===== config.mk =====
export PLATFORM = ihp-sg13g2
export DESIGN_NAME = hotel_booking_engine
export DESIGN_NICKNAME = d
export VERILOG_FILES = /design/src/rtl/hotel_pkg.sv /design/src/rtl/hotel_bill_calc.sv /design/src/rtl/hotel_booking_engine.sv
export SDC_FILE = /design/constraint.sdc
export NUM_CORES = 1
export LEC_CHECK = 0
export BUFFER_PORTS_ARGS = -buffer_cell sg13g2_buf_4
export CORE_MARGIN = 22
export CORE_UTILIZATION = 45
export CTS_CLUSTER_DIAMETER = 120
export DETAILED_ROUTE_END_ITERATION = 16
export HOLD_SLACK_MARGIN = 0.03
export PLACE_DENSITY = 0.7
export SYNTH_ARGS = -nofsm -noshare
export SYNTH_HDL_FRONTEND = slang
export SYNTH_SLANG_ARGS = --single-unit

===== constraint.sdc =====
create_clock -name clk -period 2.4 [get_ports clk]
set_input_delay 0.12 -clock clk [delete_from_list [all_inputs] [get_ports clk]]
set_output_delay 0.12 -clock clk [all_outputs]
set_load 0.1 [all_outputs]

===== src/rtl/hotel_pkg.sv =====
`default_nettype none
// ============================================================================
//  Module      : hotel_pkg
//  Description : Shared types and rate defaults for the hotel booking engine.
//  Revision    : 1.0 - initial release
// ============================================================================
package hotel_pkg;

    localparam int C_BASE_RATE = 1000;
    localparam int C_AC_RATE   = 500;
    localparam int C_WIFI_RATE = 200;

    // Room entries are stored at these widths; engine parameters must not exceed them.
    localparam int C_ENTRY_ID_W   = 16;
    localparam int C_ENTRY_DAYS_W = 16;
    localparam int C_ENTRY_BILL_W = 32;

    typedef enum logic [2:0] {
        ST_OK        = 3'd0,
        ST_FULL      = 3'd1,
        ST_DUP_ID    = 3'd2,
        ST_NOT_FOUND = 3'd3,
        ST_BAD_REQ   = 3'd4
    } status_e;

    typedef enum logic {
        OP_BOOK     = 1'b0,
        OP_CHECKOUT = 1'b1
    } op_e;

    typedef enum logic [1:0] {
        S_IDLE   = 2'd0,
        S_SCAN   = 2'd1,
        S_COMMIT = 2'd2,
        S_RESP   = 2'd3
    } state_e;

    typedef struct packed {
        logic [C_ENTRY_ID_W-1:0]   id;
        logic                      ac;
        logic                      wifi;
        logic [C_ENTRY_DAYS_W-1:0] days_left;
        logic [C_ENTRY_BILL_W-1:0] bill;
    } room_t;

endpackage
`default_nettype wire


===== src/rtl/hotel_bill_calc.sv =====
`default_nettype none
// ============================================================================
//  Module      : hotel_bill_calc
//  Description : Nightly rate sum times stay length, saturated to BILL_W bits.
//  Revision    : 1.0 - initial release
// ============================================================================
module hotel_bill_calc
    import hotel_pkg::*;
#(
    parameter int DAYS_W    = 3,
    parameter int BILL_W    = 16,
    parameter int BASE_RATE = C_BASE_RATE,
    parameter int AC_RATE   = C_AC_RATE,
    parameter int WIFI_RATE = C_WIFI_RATE
) (
    input  logic              i_ac,
    input  logic              i_wifi,
    input  logic [DAYS_W-1:0] i_days,
    output logic [BILL_W-1:0] o_bill
);

    localparam int PROD_W = 32 + DAYS_W;

    logic [31:0]       w_rate;
    logic [PROD_W-1:0] w_prod;
    logic              w_ovf;

    always_comb begin
        w_rate = 32'(BASE_RATE)
               + (i_ac   ? 32'(AC_RATE)   : 32'd0)
               + (i_wifi ? 32'(WIFI_RATE) : 32'd0);
        w_prod = PROD_W'(w_rate) * PROD_W'(i_days);
        w_ovf  = |w_prod[PROD_W-1:BILL_W];
        o_bill = w_ovf ? {BILL_W{1'b1}} : w_prod[BILL_W-1:0];
    end

endmodule
`default_nettype wire


===== src/rtl/hotel_booking_engine.sv =====
`default_nettype none
// ============================================================================
//  Module      : hotel_booking_engine
//  Description : Sequential room-reservation engine with billing and nightly expiry.
//  Revision    : 1.0 - initial release
// ============================================================================
module hotel_booking_engine
    import hotel_pkg::*;
#(
    parameter int NUM_ROOMS = 8,
    parameter int ID_W      = 4,
    parameter int DAYS_W    = 3,
    parameter int BILL_W    = 16,
    parameter int BASE_RATE = C_BASE_RATE,
    parameter int AC_RATE   = C_AC_RATE,
    parameter int WIFI_RATE = C_WIFI_RATE,
    localparam int RIDX_W   = $clog2(NUM_ROOMS)
) (
    input  logic                 clk,
    input  logic                 rst_n,
    input  logic                 req_valid,
    output logic                 req_ready,
    input  logic                 req_op,
    input  logic [ID_W-1:0]      req_id,
    input  logic                 req_ac,
    input  logic                 req_wifi,
    input  logic [DAYS_W-1:0]    req_days,
    output logic                 resp_valid,
    input  logic                 resp_ready,
    output logic [2:0]           resp_status,
    output logic [RIDX_W-1:0]    resp_room,
    output logic [BILL_W-1:0]    resp_bill,
    input  logic                 night_tick,
    output logic [NUM_ROOMS-1:0] room_occupied,
    output logic [RIDX_W:0]      occ_count,
    output logic                 tick_overrun
);

    localparam int CNT_W = RIDX_W + 1;

    state_e              r_state;
    logic [RIDX_W-1:0]   r_scan_idx;
    op_e                 r_op;
    logic [ID_W-1:0]     r_id;
    logic                r_ac;
    logic                r_wifi;
    logic [DAYS_W-1:0]   r_days;
    logic                r_free_found;
    logic [RIDX_W-1:0]   r_free_idx;
    logic                r_match_found;
    logic [RIDX_W-1:0]   r_match_idx;
    room_t               r_table [NUM_ROOMS];
    logic                r_tick_pending;
    logic                r_tick_overrun;
    logic                r_resp_valid;
    status_e             r_resp_status;
    logic [RIDX_W-1:0]   r_resp_room;
    logic [BILL_W-1:0]   r_resp_bill;
    logic [NUM_ROOMS-1:0] r_occ_map;
    logic [CNT_W-1:0]    r_occ_cnt;

    logic                w_ready;
    logic                w_accept;
    logic                w_tick_now;
    logic                w_scan_occ;
    logic                w_scan_hit;
    logic [BILL_W-1:0]   w_bill;
    status_e             w_status;
    logic [RIDX_W-1:0]   w_room;
    logic [BILL_W-1:0]   w_out_bill;
    logic [NUM_ROOMS-1:0] w_occ_map;
    logic [CNT_W-1:0]    w_occ_cnt;

    hotel_bill_calc #(
        .DAYS_W    (DAYS_W),
        .BILL_W    (BILL_W),
        .BASE_RATE (BASE_RATE),
        .AC_RATE   (AC_RATE),
        .WIFI_RATE (WIFI_RATE)
    ) u_bill_calc (
        .i_ac   (r_ac),
        .i_wifi (r_wifi),
        .i_days (r_days),
        .o_bill (w_bill)
    );

    // A tick seen in IDLE (fresh or pending) owns the table this cycle, so no request is taken.
    assign w_ready    = rst_n && (r_state == S_IDLE) && !r_tick_pending && !night_tick;
    assign w_accept   = req_valid && w_ready;
    assign w_tick_now = (r_state == S_IDLE) && (night_tick || r_tick_pending);

    assign w_scan_occ = (r_table[r_scan_idx].id != '0);
    assign w_scan_hit = w_scan_occ && (r_table[r_scan_idx].id == C_ENTRY_ID_W'(r_id));

    always_comb begin
        w_status   = ST_OK;
        w_room     = '0;
        w_out_bill = '0;
        if (r_op == OP_BOOK) begin
            if ((r_id == '0) || (r_days == '0)) begin
                w_status = ST_BAD_REQ;
            end else if (r_match_found) begin
                w_status = ST_DUP_ID;
            end else if (!r_free_found) begin
                w_status = ST_FULL;
            end else begin
                w_room     = r_free_idx;
                w_out_bill = w_bill;
            end
        end else begin
            if (r_id == '0) begin
                w_status = ST_BAD_REQ;
            end else if (!r_match_found) begin
                w_status = ST_NOT_FOUND;
            end else begin
                w_room     = r_match_idx;
                w_out_bill = r_table[r_match_idx].bill[BILL_W-1:0];
            end
        end
    end

    always_ff @(posedge clk) begin
        if (!rst_n) begin
            r_state        <= S_IDLE;
            r_scan_idx     <= '0;
            r_op           <= OP_BOOK;
            r_id           <= '0;
            r_ac           <= 1'b0;
            r_wifi         <= 1'b0;
            r_days         <= '0;
            r_free_found   <= 1'b0;
            r_free_idx     <= '0;
            r_match_found  <= 1'b0;
            r_match_idx    <= '0;
            r_tick_pending <= 1'b0;
            r_tick_overrun <= 1'b0;
            r_resp_valid   <= 1'b0;
            r_resp_status  <= ST_OK;
            r_resp_room    <= '0;
            r_resp_bill    <= '0;
            for (int i = 0; i < NUM_ROOMS; i++) begin
                r_table[i] <= '0;
            end
        end else begin
            if (w_tick_now) begin
                r_tick_pending <= 1'b0;
                if (night_tick && r_tick_pending) begin
                    r_tick_overrun <= 1'b1;
                end
                for (int i = 0; i < NUM_ROOMS; i++) begin
                    if (r_table[i].id != '0) begin
                        if (r_table[i].days_left <= C_ENTRY_DAYS_W'(1)) begin
                            r_table[i] <= '0;
                        end else begin
                            r_table[i].days_left <= r_table[i].days_left - C_ENTRY_DAYS_W'(1);
                        end
                    end
                end
            end else if (night_tick) begin
                if (r_tick_pending) begin
                    r_tick_overrun <= 1'b1;
                end else begin
                    r_tick_pending <= 1'b1;
                end
            end

            case (r_state)
                S_IDLE: begin
                    if (w_accept) begin
                        r_op          <= op_e'(req_op);
                        r_id          <= req_id;
                        r_ac          <= req_ac;
                        r_wifi        <= req_wifi;
                        r_days        <= req_days;
                        r_scan_idx    <= '0;
                        r_free_found  <= 1'b0;
                        r_free_idx    <= '0;
                        r_match_found <= 1'b0;
                        r_match_idx   <= '0;
                        r_state       <= S_SCAN;
                    end
                end
                S_SCAN: begin
                    if (w_scan_hit) begin
                        r_match_found <= 1'b1;
                        r_match_idx   <= r_scan_idx;
                    end
                    if (!w_scan_occ && !r_free_found) begin
                        r_free_found <= 1'b1;
                        r_free_idx   <= r_scan_idx;
                    end
                    if (r_scan_idx == RIDX_W'(NUM_ROOMS - 1)) begin
                        r_state <= S_COMMIT;
                    end else begin
                        r_scan_idx <= r_scan_idx + RIDX_W'(1);
                    end
                end
                S_COMMIT: begin
                    if (w_status == ST_OK) begin
                        if (r_op == OP_BOOK) begin
                            r_table[w_room] <= '{
                                id:        C_ENTRY_ID_W'(r_id),
                                ac:        r_ac,
                                wifi:      r_wifi,
                                days_left: C_ENTRY_DAYS_W'(r_days),
                                bill:      C_ENTRY_BILL_W'(w_bill)
                            };
                        end else begin
                            r_table[w_room] <= '0;
                        end
                    end
                    r_resp_valid  <= 1'b1;
                    r_resp_status <= w_status;
                    r_resp_room   <= w_room;
                    r_resp_bill   <= w_out_bill;
                    r_state       <= S_RESP;
                end
                S_RESP: begin
                    if (resp_ready) begin
                        r_resp_valid  <= 1'b0;
                        r_resp_status <= ST_OK;
                        r_resp_room   <= '0;
                        r_resp_bill   <= '0;
                        r_state       <= S_IDLE;
                    end
                end
                default: r_state <= S_IDLE;
            endcase
        end
    end

    always_comb begin
        w_occ_map = '0;
        w_occ_cnt = '0;
        for (int i = 0; i < NUM_ROOMS; i++) begin
            w_occ_map[i] = (r_table[i].id != '0);
            w_occ_cnt    = w_occ_cnt + CNT_W'(w_occ_map[i]);
        end
    end

    always_ff @(posedge clk) begin
        if (!rst_n) begin
            r_occ_map <= '0;
            r_occ_cnt <= '0;
        end else begin
            r_occ_map <= w_occ_map;
            r_occ_cnt <= w_occ_cnt;
        end
    end

    assign req_ready     = w_ready;
    assign resp_valid    = r_resp_valid;
    assign resp_status   = r_resp_status;
    assign resp_room     = r_resp_room;
    assign resp_bill     = r_resp_bill;
    assign room_occupied = r_occ_map;
    assign occ_count     = r_occ_cnt;
    assign tick_overrun  = r_tick_overrun;

endmodule
`default_nettype wire

---- Word-level counts from Yosys, hierarchy flattened ----
Memory sizes are Yosys's and may differ from the RTL's. A register that Yosys moved wholly into a read port is not among the register bits.
Index checks and enable logic that the tools add are counted.
Widths: inputs -> output; s select.
storage, ports and cells
  flip-flop bits (word level) ............. 60
  bits in writable memories ............... 304
  input bits .............................. 15
  output and inout port bits .............. 37
  word-level logic and storage cells ...... 281
  memories kept ........................... 1
memory list
  name     words  bits a word  read ports  clocked after memory_dff  wr ports  RTL line                    RTL
  r_table  8      38           10          2                         8         hotel_booking_engine.sv:52  room_t r_table [NUM_ROOMS];
operators by class
  add/sub/neg operators ................... 18
  $mul .................................... 1
  $lt $le $gt $ge ......................... 8
  eq/ne operators ......................... 12
  multiplexer cells ....................... 163
  bitwise operators ....................... 18
  reductions and logical operators ........ 41
operator list
  cell                    number
  $mux 38                 10
  $mux 16                 16
  $reduce_bool 16->1      9
  $le 16x1->1 const B     8
  $sub 16x1->16 const B   8
  $mux 1                  100
  $mux 3                  19
  $reduce_or 38->1        1
  $mul 32x3->35           1
  $add 10x32->32 const A  1
  $add 32x32->32          1
  $pmux 16 s2             1
  $pmux 3 s2              5
  $reduce_or 19->1        1
  $or 1x1->1              17
  $add 4x1->4             4
  $eq 16x4->1             1
  $reduce_and 3->1        5
  $mux 2                  6
  $ne 2x2->1 const B      6
  $mux 9                  1
  $logic_and 1x1->1       8
  $mux 8                  1
  $pmux 2 s4              1
  other kinds (18)        30

---- Longest topological paths before layout ----
Gate-level depths: netlist of the first run.
  word-level depth ........................ 12
  gate-level depth with buffers ........... 14

---- By module ----
From an unflattened synthesis of the first run, not the netlist that was laid out.
unflattened totals
  cells, all modules ...................... 2022
  area total of the unflattened synthesis .. 34143.5 um^2
by module, submodules not included
  module                instances  cells an instance  area each (um^2)
  hotel_booking_engine  1          1926               33056.7
  hotel_bill_calc       1          96                 1086.8

---- Worst setup path before layout of the first run ----
No wires, ideal clock.
  kind .................................... register -> register
  start ................................... register r_state[1]
  end ..................................... register r_id[0]
  setup time .............................. 117 ps
  arrival ................................. 1447 ps
  setup slack ............................. 836 ps
  stages on the path, launching flop included .. 9
  path buffers ............................ 3
  cells stage by stage .................... dfrbpq_1 > buf_4 > nor2_1 > and3_1 > nand2_1 > buf_2 > buf_1 > mux2_1 > and2_1
on the way
  cells in the longest elaborated chain, start to end .. 6
ends and longest elaborated chain
  what                               RTL line                     RTL
  from (decl)                        hotel_booking_engine.sv:41   state_e r_state;
  from (signal assigned)             hotel_booking_engine.sv:124  r_state <= S_IDLE;
  from (signal assigned)             hotel_booking_engine.sv:180  r_state <= S_SCAN;
  from (signal assigned)             hotel_booking_engine.sv:193  r_state <= S_COMMIT;
  $logic_not 2->1                    hotel_booking_engine.sv:88   assign w_ready = rst_n && (r_state == S_IDLE) && !r_tick_pending && !night_tick;
  $logic_and 1x1->1 (3 in a row)     hotel_booking_engine.sv:88
  via req_ready                      hotel_booking_engine.sv:22   output logic req_ready,
  $logic_and 1x1->1                  hotel_booking_engine.sv:89   assign w_accept = req_valid && w_ready;
  $reduce_and 2->1 (no source line)  -
  to (signal assigned)               hotel_booking_engine.sv:171  r_id <= req_id;
  to (decl)                          hotel_booking_engine.sv:44   logic [ID_W-1:0] r_id;
The timed path passes the listed nets, and every way through them passes these cells.
A chain may end at the register's enable or synchronous reset.

==> results of run 1 <==
-- worst paths after layout --
kind	start	end	slack (ps)	cells after the start
worst max-delay path	r_id[1]	r_table[6][9]	170	9
worst min-delay path	resp_ready	r_state[0]	70	3
worst min register to register	r_table[3][31]	r_table[3][31]	270	1
worst max register to register	r_id[1]	r_table[6][9]	170	9
-- per-layer routing --
metal	vias up	track usage [%]	wire length (um)
Metal5	-	0	7
Metal4	2	0.05030	2017
Metal3	379	12.47	25090
Metal2	6308	19.52	29780
Metal1	6977	-	-
-- power by group through the flow --
| stage | clock network, mW | logic (mW) | registers, mW |
|---|---|---|---|
| global placement | 0 | 0.325 | 7.27 |
| floorplan | 0 | 0.287 | 7.26 |
| CTS | 4.23 | 0.331 | 7.21 |
| global route | 4.40 | 0.380 | 7.21 |
| finish | 4.19 | 0.342 | 7.21 |
| detailed placement | 0 | 0.327 | 7.27 |
-- synth_stat cells, drive strengths merged (36+ instances only) --
cell    instances  area [um^2]
mux2           36        653.2
nor4           45        598.8
nor2          144         1052
inv            43        234.1
a21oi          81        734.8
nand2         249         1811
o21ai         331         3003
buf           232         2237
dfrbpq        318        15580
nand3          49        444.5
a22oi          37        401.4
-- logic make-up after synthesis --
| family | synth area share (%) |
|---|---|
| compound gates | 14.71 |
| other cells | 0.04704 |
| xor+xnor | 1.082 |
| mux | 6.068 |
| buf+inv | 8.008 |
| flops | 50.48 |
| simple gates | 19.60 |
-- tightest hold or removal path: stages --
cell	delay, ps
buf_4	70
and2_1	90
a221oi_1	60
-- area by class of cell --
cell class / count / share of cell area, %
clock buffers: 49 / 5.834
clock inverters: 1 / 0.02089
inverters: 43 / 0.6738
multi-input cells: 1268 / 36.85
flip-flops and latches: 318 / 44.84
tie cells: 322 / 6.727
repair buffers: 190 / 5.051
-- through the flow --
| step | total power [mW] | util (%) | instance area [um^2] |
|---|---|---|---|
| after CTS | 11.77 | 50.91 | 34730 |
| after global routing | 11.99 | 50.91 | 34740 |
| final | 11.74 | 50.91 | 34740 |
| after floorplan | 7.545 | - | 33180 |
| after detailed placement | 7.594 | 47.88 | 32670 |
| after global placement | 7.591 | 47.88 | 32670 |
-- repair_timing --
action / 4_1_cts / 5_1_grt
endpoints found under the hold margin: 3 / 0
hold buffers: 2 / 0
resized for setup: 0 / 1
endpoints found under the setup margin: 0 / 11
-- flip-flops by register name, summed over array words and instances, names as in the netlist, 2 cells and up, named ones only --
name           count
resp_bill         12
r_free_idx         3
r_match_idx        3
r_table          256
r_id               4
resp_room          3
occ_count          4
r_days             3
r_state            2
room_occupied      8
resp_status        3
r_scan_idx         3
==> out/metrics.yaml, run 1 <==
run_status:
  status: "finished, final reports clean"
cts:
  cts-root-buf: "buf_8"
  cts_setup_buffers: 0
  clkLatencyLatePin_ps: 310
  cts_tree: "done"
  clk_path_buf_depth: 3
  cts_buffers: 49
  cts.sinks: 318
  h-tree-depth: 3
  clk_pin_slew_ps: 30
sta:
  worst_pin_slew_ps: 606.7
  tns_ps: 0
  period_needed_ps: 2229
  holdWs_ps: 66.65
  maxSlewHeadroom_pct: 75.80
  finalMaxSlewViolations: 0
  skew_ps: 11.33
  drv_fanout: 0
  fmax_mhz: 448.5
  finalSetupViolations: 0
  rsz0062_at_grt: "no"
  fin_ws_ps: 170.6
  fin_crit_sh_pct: 92.89
  finalHoldViolCount: 0
finish:
  seq_area_mm2: 0.01558
  layout_commonest_cell: "o21ai_1"
  drive_gt1_share_pct: 5.431
  layout_common_cells: "o21ai_1 (331), dfrbpq_1 (318), tiehi (318), nand2_1 (248), nor2_1 (142)"
  stdcell_count: 2191
  syn2layout_area_growth_pct: 12.57
  multi_input_area_mm2: 0.01280
  antennaDiodeCount: 0
  fill_cells: 3803
  final_nets: 2207
power:
  leakagePower_nw: 2284
  swShare_pct: 14.95
  pwr-share-clk_pct: 35.7
  p_comb_share_pct: 2.9
  ir_worst_vdd_mv: 5.104
  seqPwrFrac_pct: 61.4
  power_density_mw_per_mm2: 337.9
  p_int_mw: 9.980
  power.switching_mw: 1.755
hold_path:
  hold_path_class: "in2reg"
logic_synthesis:
  synthFlopType: "dfrbpq_1"
  syn_inst: 1863
  syn_avg_cell_area_um2: 16.56
  yosysWarnings: 1
  synth_seq_area_share_pct: 50.48
  ys_ff_latch: 318
  syn_area_mm2: 0.03086
  ys_types: 37
detailed_routing:
  routed_wl_um: 56890
  first_pass_iters: 4
  vias: 13670
  ant_nets: 0
  wire_per_inst_um: 25.96
  drt_iter0_markers: 805
  drt-vias-per-instance: 6.237
  drc: 0
global_routing:
  grt_pass1_wl_um: 89140
  grt_antenna_before_repair: 0
  grt_max_degree: 9
  grt_pass1_vias: 13420
  grt_usage_pct: 7.827
  grt_remaining_overflow: 0
critical_path:
  crit_type: "reg2reg"
  critPathTopFamily: "compound AO/OA/AOI/OAI gates"
  crit_arrival_ps: 2380
  slowest_stage: "a21oi_1"
  crit_buf_inv: 2
  cp_max_fo: 8
  cp_slowest_stage_delay_ps: 430
  endpoint_kind: "flip-flop"
  crit_path_start_kind: "flip-flop"
  cp_data_required_time_ps: 2550
  crit_chain: "nor4_2 -> nor2_2 -> a22oi_1 -> nor4_1 -> buf_1 -> a21oi_1 -> buf_2 -> nand2_1 -> o21ai_1"
placement:
  dp_hpwl_um: 43900
  dp_worst_setup_slack_ps: 229.1
  gp_congestion: 0.4711
  dp_cells: 2139
  io_buffers: 47
floorplan:
  start_util_pct: 45.23
  coreArea_mm2: 0.06823
  dieArea_mm2: 0.09356
  fp-row-count: 69
  pin_count: 52
  die_width_um: 305.9
  fp.dieH_um: 305.9
  n_tap_cell: 0
flow_run:
  cap_violations: 0
No activity file was read; power rests on OpenSTA's default activity.
==> run 2, diff against run 1 <==
--- a/config.mk
+++ b/config.mk
@@ -11,7 +11,8 @@
 export CTS_CLUSTER_DIAMETER = 120
 export DETAILED_ROUTE_END_ITERATION = 16
 export HOLD_SLACK_MARGIN = 0.03
-export PLACE_DENSITY = 0.7
+export PLACE_DENSITY = 0.69
 export SYNTH_ARGS = -nofsm -noshare
 export SYNTH_HDL_FRONTEND = slang
+export SYNTH_HIERARCHICAL = 1
 export SYNTH_SLANG_ARGS = --single-unit
==> constraint.sdc (replaced) <==
create_clock -name clk -period 2.4 [get_ports clk]
set_input_delay 0.12 -clock clk [delete_from_list [all_inputs] [get_ports clk]]
set_output_delay 0.12 -clock clk [all_outputs]
set_load 0.01 [all_outputs]
==> out/metrics.yaml, run 2 <==
global_routing:
  grt_pass1_vias: 14820  # was 13.42k
  grt_antenna_before_repair: 0  # unchanged
  grt_pass1_wl_um: 101000  # was 89140 um
  grt_remaining_overflow: 0  # unchanged
  grt_usage_pct: 8.170  # was 7.827%
  grt_max_degree: 9  # unchanged
critical_path:
  endpoint_kind: "flip-flop"  # unchanged
  crit_path_start_kind: "flip-flop"  # unchanged
  cp_slowest_stage_delay_ps: 480  # was 430 ps
  crit_buf_inv: 1  # was 2
  cp_data_required_time_ps: 2590  # was 2550 ps
  crit_arrival_ps: 2460  # was 2380 ps
  r2r-end: "r_table[5][10]"  # was r_table[6][9]
  reg2reg_from: "r_id[2]"  # was r_id[1]
  critPathTopFamily: "simple AND/OR/NAND/NOR gates"  # was compound AO/OA/AOI/OAI gates
  slowest_stage: "nand4_1"  # was a21oi_1
  worstRegToRegCells: 8  # was 9
  crit_chain: "or4_2 -> nand4_1 -> o21ai_1 -> nand4_1 -> and2_1 -> buf_1 -> nand2_1 -> o21ai_1"  # was nor4_2 -> nor2_2 -> a22oi_1 -> nor4_1 -> buf_1 -> a21oi_1 -> buf_2 -> nand2_1 -> o21ai_1
  crit_type: "reg2reg"  # unchanged
  path_depth: 8  # was 9
  reg2reg_slack_ps: 140  # was 170 ps
  cp_max_fo: 8  # unchanged
logic_synthesis:
  synth_top_area_share_pct: 50.79  # was 50.48%
  ys_types: 43  # was 37
  synth_top_cell_by_area: "dfrbpq_1"  # unchanged
  syn_avg_cell_area_um2: 16.89  # was 16.56 um^2
  synthMuxAreaShare_pct: 7.015  # was 6.068%
  syn_area_mm2: 0.03415  # was 0.03086 mm^2
  synth_comb_area_leader: "simple AND/OR/NAND/NOR gates"  # unchanged
  synth-xor-area-share_pct: 0.6377  # was 1.082%
  synth_simple_gate_area_share_pct: 18.38  # was 19.60%
  synthFlopType: "dfrbpq_1"  # unchanged
  synth_common_cells: "dfrbpq_1 (354), o21ai_1 (334), nand2_1 (276)"  # was o21ai_1 (331), dfrbpq_1 (318), nand2_1 (248)
  syn_inst: 2022  # was 1863
  synth.area.top_cells: "dfrbpq_1 (51%), o21ai_1 (8.9%), nand2_1 (5.9%)"  # was dfrbpq_1 (50%), o21ai_1 (9.7%), nand2_1 (5.8%)
  synth-compound-area-share_pct: 14.87  # was 14.71%
  yosysWarnings: 4  # was 1
  ys_ff_latch: 354  # was 318
  synth_seq_area_share_pct: 50.79  # was 50.48%
  synth.most_common_cell: "dfrbpq_1"  # was o21ai_1
power:
  swShare_pct: 15.05  # was 14.95%
  leakagePower_nw: 2481  # was 2284 nW
  seqPwrFrac_pct: 60.4  # was 61.4%
  p_int_mw: 11.27  # was 9.980 mW
  power.switching_mw: 1.997  # was 1.755 mW
  p_comb_share_pct: 2.6  # was 2.9%
  power_density_mw_per_mm2: 343.8  # was 337.9 mW/mm^2
  pwr-share-clk_pct: 37.0  # was 35.7%
  ir_worst_vdd_mv: 13.51  # was 5.104 mV
hold_path:
  hold_path_class: "in2reg"  # unchanged
  hold_depth: 3  # unchanged
  holdPathEnd: "r_id[1]"  # was r_state[0]
  min_from: "req_id[1]"  # was resp_ready
floorplan:
  fp-row-count: 72  # was 69
  start_util_pct: 45.62  # was 45.23%
  fp.dieH_um: 319.5  # was 305.9 um
  die_width_um: 319.5  # was 305.9 um
  dieArea_mm2: 0.1021  # was 0.09356 mm^2
  n_tap_cell: 0  # unchanged
  coreArea_mm2: 0.07485  # was 0.06823 mm^2
  pin_count: 52  # unchanged
sta:
  holdWs_ps: 66.33  # was 66.65 ps
  fin_ws_ps: 135.5  # was 170.6 ps
  drv_fanout: 0  # unchanged
  finalSetupViolations: 0  # unchanged
  period_needed_ps: 2265  # was 2229 ps
  skew_ps: 7.270  # was 11.33 ps
  rsz0062_at_grt: "no"  # unchanged
  maxSlewHeadroom_pct: 78.60  # was 75.80%
  fmax_mhz: 441.6  # was 448.5 MHz
  finalMaxSlewViolations: 0  # unchanged
  finalHoldViolCount: 0  # unchanged
  tns_ps: 0  # unchanged
  worst_pin_slew_ps: 536.5  # was 606.7 ps
  fin_crit_sh_pct: 94.35  # was 92.89%
finish:
  antennaDiodeCount: 0  # unchanged
  multi_input_area_mm2: 0.01397  # was 0.01280 mm^2
  fill_cells: 4147  # was 3803
  layout_common_cells: "dfrbpq_1 (354), tiehi (354), o21ai_1 (334), nand2_1 (276), nor2_1 (180)"  # was o21ai_1 (331), dfrbpq_1 (318), tiehi (318), nand2_1 (248), nor2_1 (142)
  largest_register: "r_table"  # unchanged
  syn2layout_area_growth_pct: 13.03  # was 12.57%
  seq_area_mm2: 0.01734  # was 0.01558 mm^2
  largest_register_ffs: 288  # was 256
  drive_gt1_share_pct: 6.115  # was 5.431%
  final_nets: 2416  # was 2207
  fin_util_pct: 51.56  # was 50.91%
detailed_routing:
  dr_wl_metal4_um: 2259  # was 2017 um
  wl_metal2_um: 34610  # was 29780 um
  wire_per_inst_um: 27.02  # was 25.96 um
  wl_metal3_um: 28080  # was 25090 um
  drt_iter0_markers: 864  # was 805
  vias: 14910  # was 13.67k
  first_pass_iters: 5  # was 4
  routed_wl_um: 64950  # was 56890 um
  drc: 0  # unchanged
  drt-vias-per-instance: 6.202  # was 6.237
  ant_nets: 0  # unchanged
cts:
  cts_tree: "done"  # unchanged
  clk_pin_slew_ps: 30  # about the same
  cts_hold_buffers: 6  # was 2
  cts_buffers: 54  # was 49
  clk_path_buf_depth: 3  # unchanged
  cts.sinks: 354  # was 318
  clkLatencyLatePin_ps: 330  # was 310 ps
  h-tree-depth: 3  # unchanged
  cts_setup_buffers: 0  # unchanged
  cts-root-buf: "buf_8"  # unchanged
  ctsResizeCount: 0  # unchanged
run_status:
  status: "finished, final reports clean"  # unchanged
flow_run:
  cap_violations: 0  # unchanged
placement:
  gp_congestion: 0.4976  # was 0.4711
  dp_hpwl_um: 50640  # was 43900 um
  io_buffers: 51  # was 47
  dp_worst_setup_slack_ps: 216.5  # was 229.1 ps
## run 2: layer usage
layer | up-vias | track usage [%] | part of all wire (%)
Metal1 | 7609 | - | -
Metal2 | 6921 | 20.59 | 53
Metal3 | 377 | 12.76 | 43
Metal4 | 2 | 0.1292 | 3.5
Metal5 | - | 0 | 0.0031
## run 2: worst max path at each step
stage | from | slack, ps | to
after CTS | r_id[1] | 200 | r_table[5][18]
after floorplan | r_id[3] | 720 | r_table[4][19]
after global routing | r_id[1] | 40 | r_table[5][10]
after global placement | r_id[1] | 310 | r_table[5][19]
final | r_id[2] | 140 | r_table[5][10]
after detailed placement | r_id[1] | 220 | r_table[5][18]
## run 2: metrics by stage
step | instances | total power, mW | area (um^2)
3_3_place_gp | 2337 | 8.396 | 36060
4_1_cts | 2402 | 13.29 | 38560
3_5_place_dp | 2337 | 8.397 | 36060
2_1_floorplan | 2378 | 8.348 | 36730
5_1_grt | 2404 | 13.55 | 38590
6_report | 2404 | 13.27 | 38590
## run 2: tightest hold or removal path: cells and delay by family
family                 cells  cell delay [ps]
buffers and inverters      1               60
multiplexers               1              100
AND/OR/NAND/NOR            1               70
## run 2: cell families (layout without fill, tap and decap cells)
group           after synthesis  in the layout
buf+inv                     293            319
mux                          89             89
xor+xnor                     15             15
other cells                   2            358
simple gates                740            740
flops                       354            354
compound gates              529            529
## run 2: cell type report
class	count	share of cell area, %
Sequential cell	354	44.93
Tie cell	358	6.732
Clock buffer	57	6.192
Timing Repair Buffer	212	5.223
Clock inverter	2	0.04701
Inverter	48	0.6817
Multi-Input combinational cell	1373	36.19
## run 2: power groups by stage
stage	Clock (mW)	Sequential, mW	Combinational, mW
detailed placement	0	8.08	0.314
global route	5.16	8.01	0.378
floorplan	0	8.08	0.273
global placement	0	8.08	0.313
finish	4.91	8.02	0.340
CTS	4.95	8.01	0.321
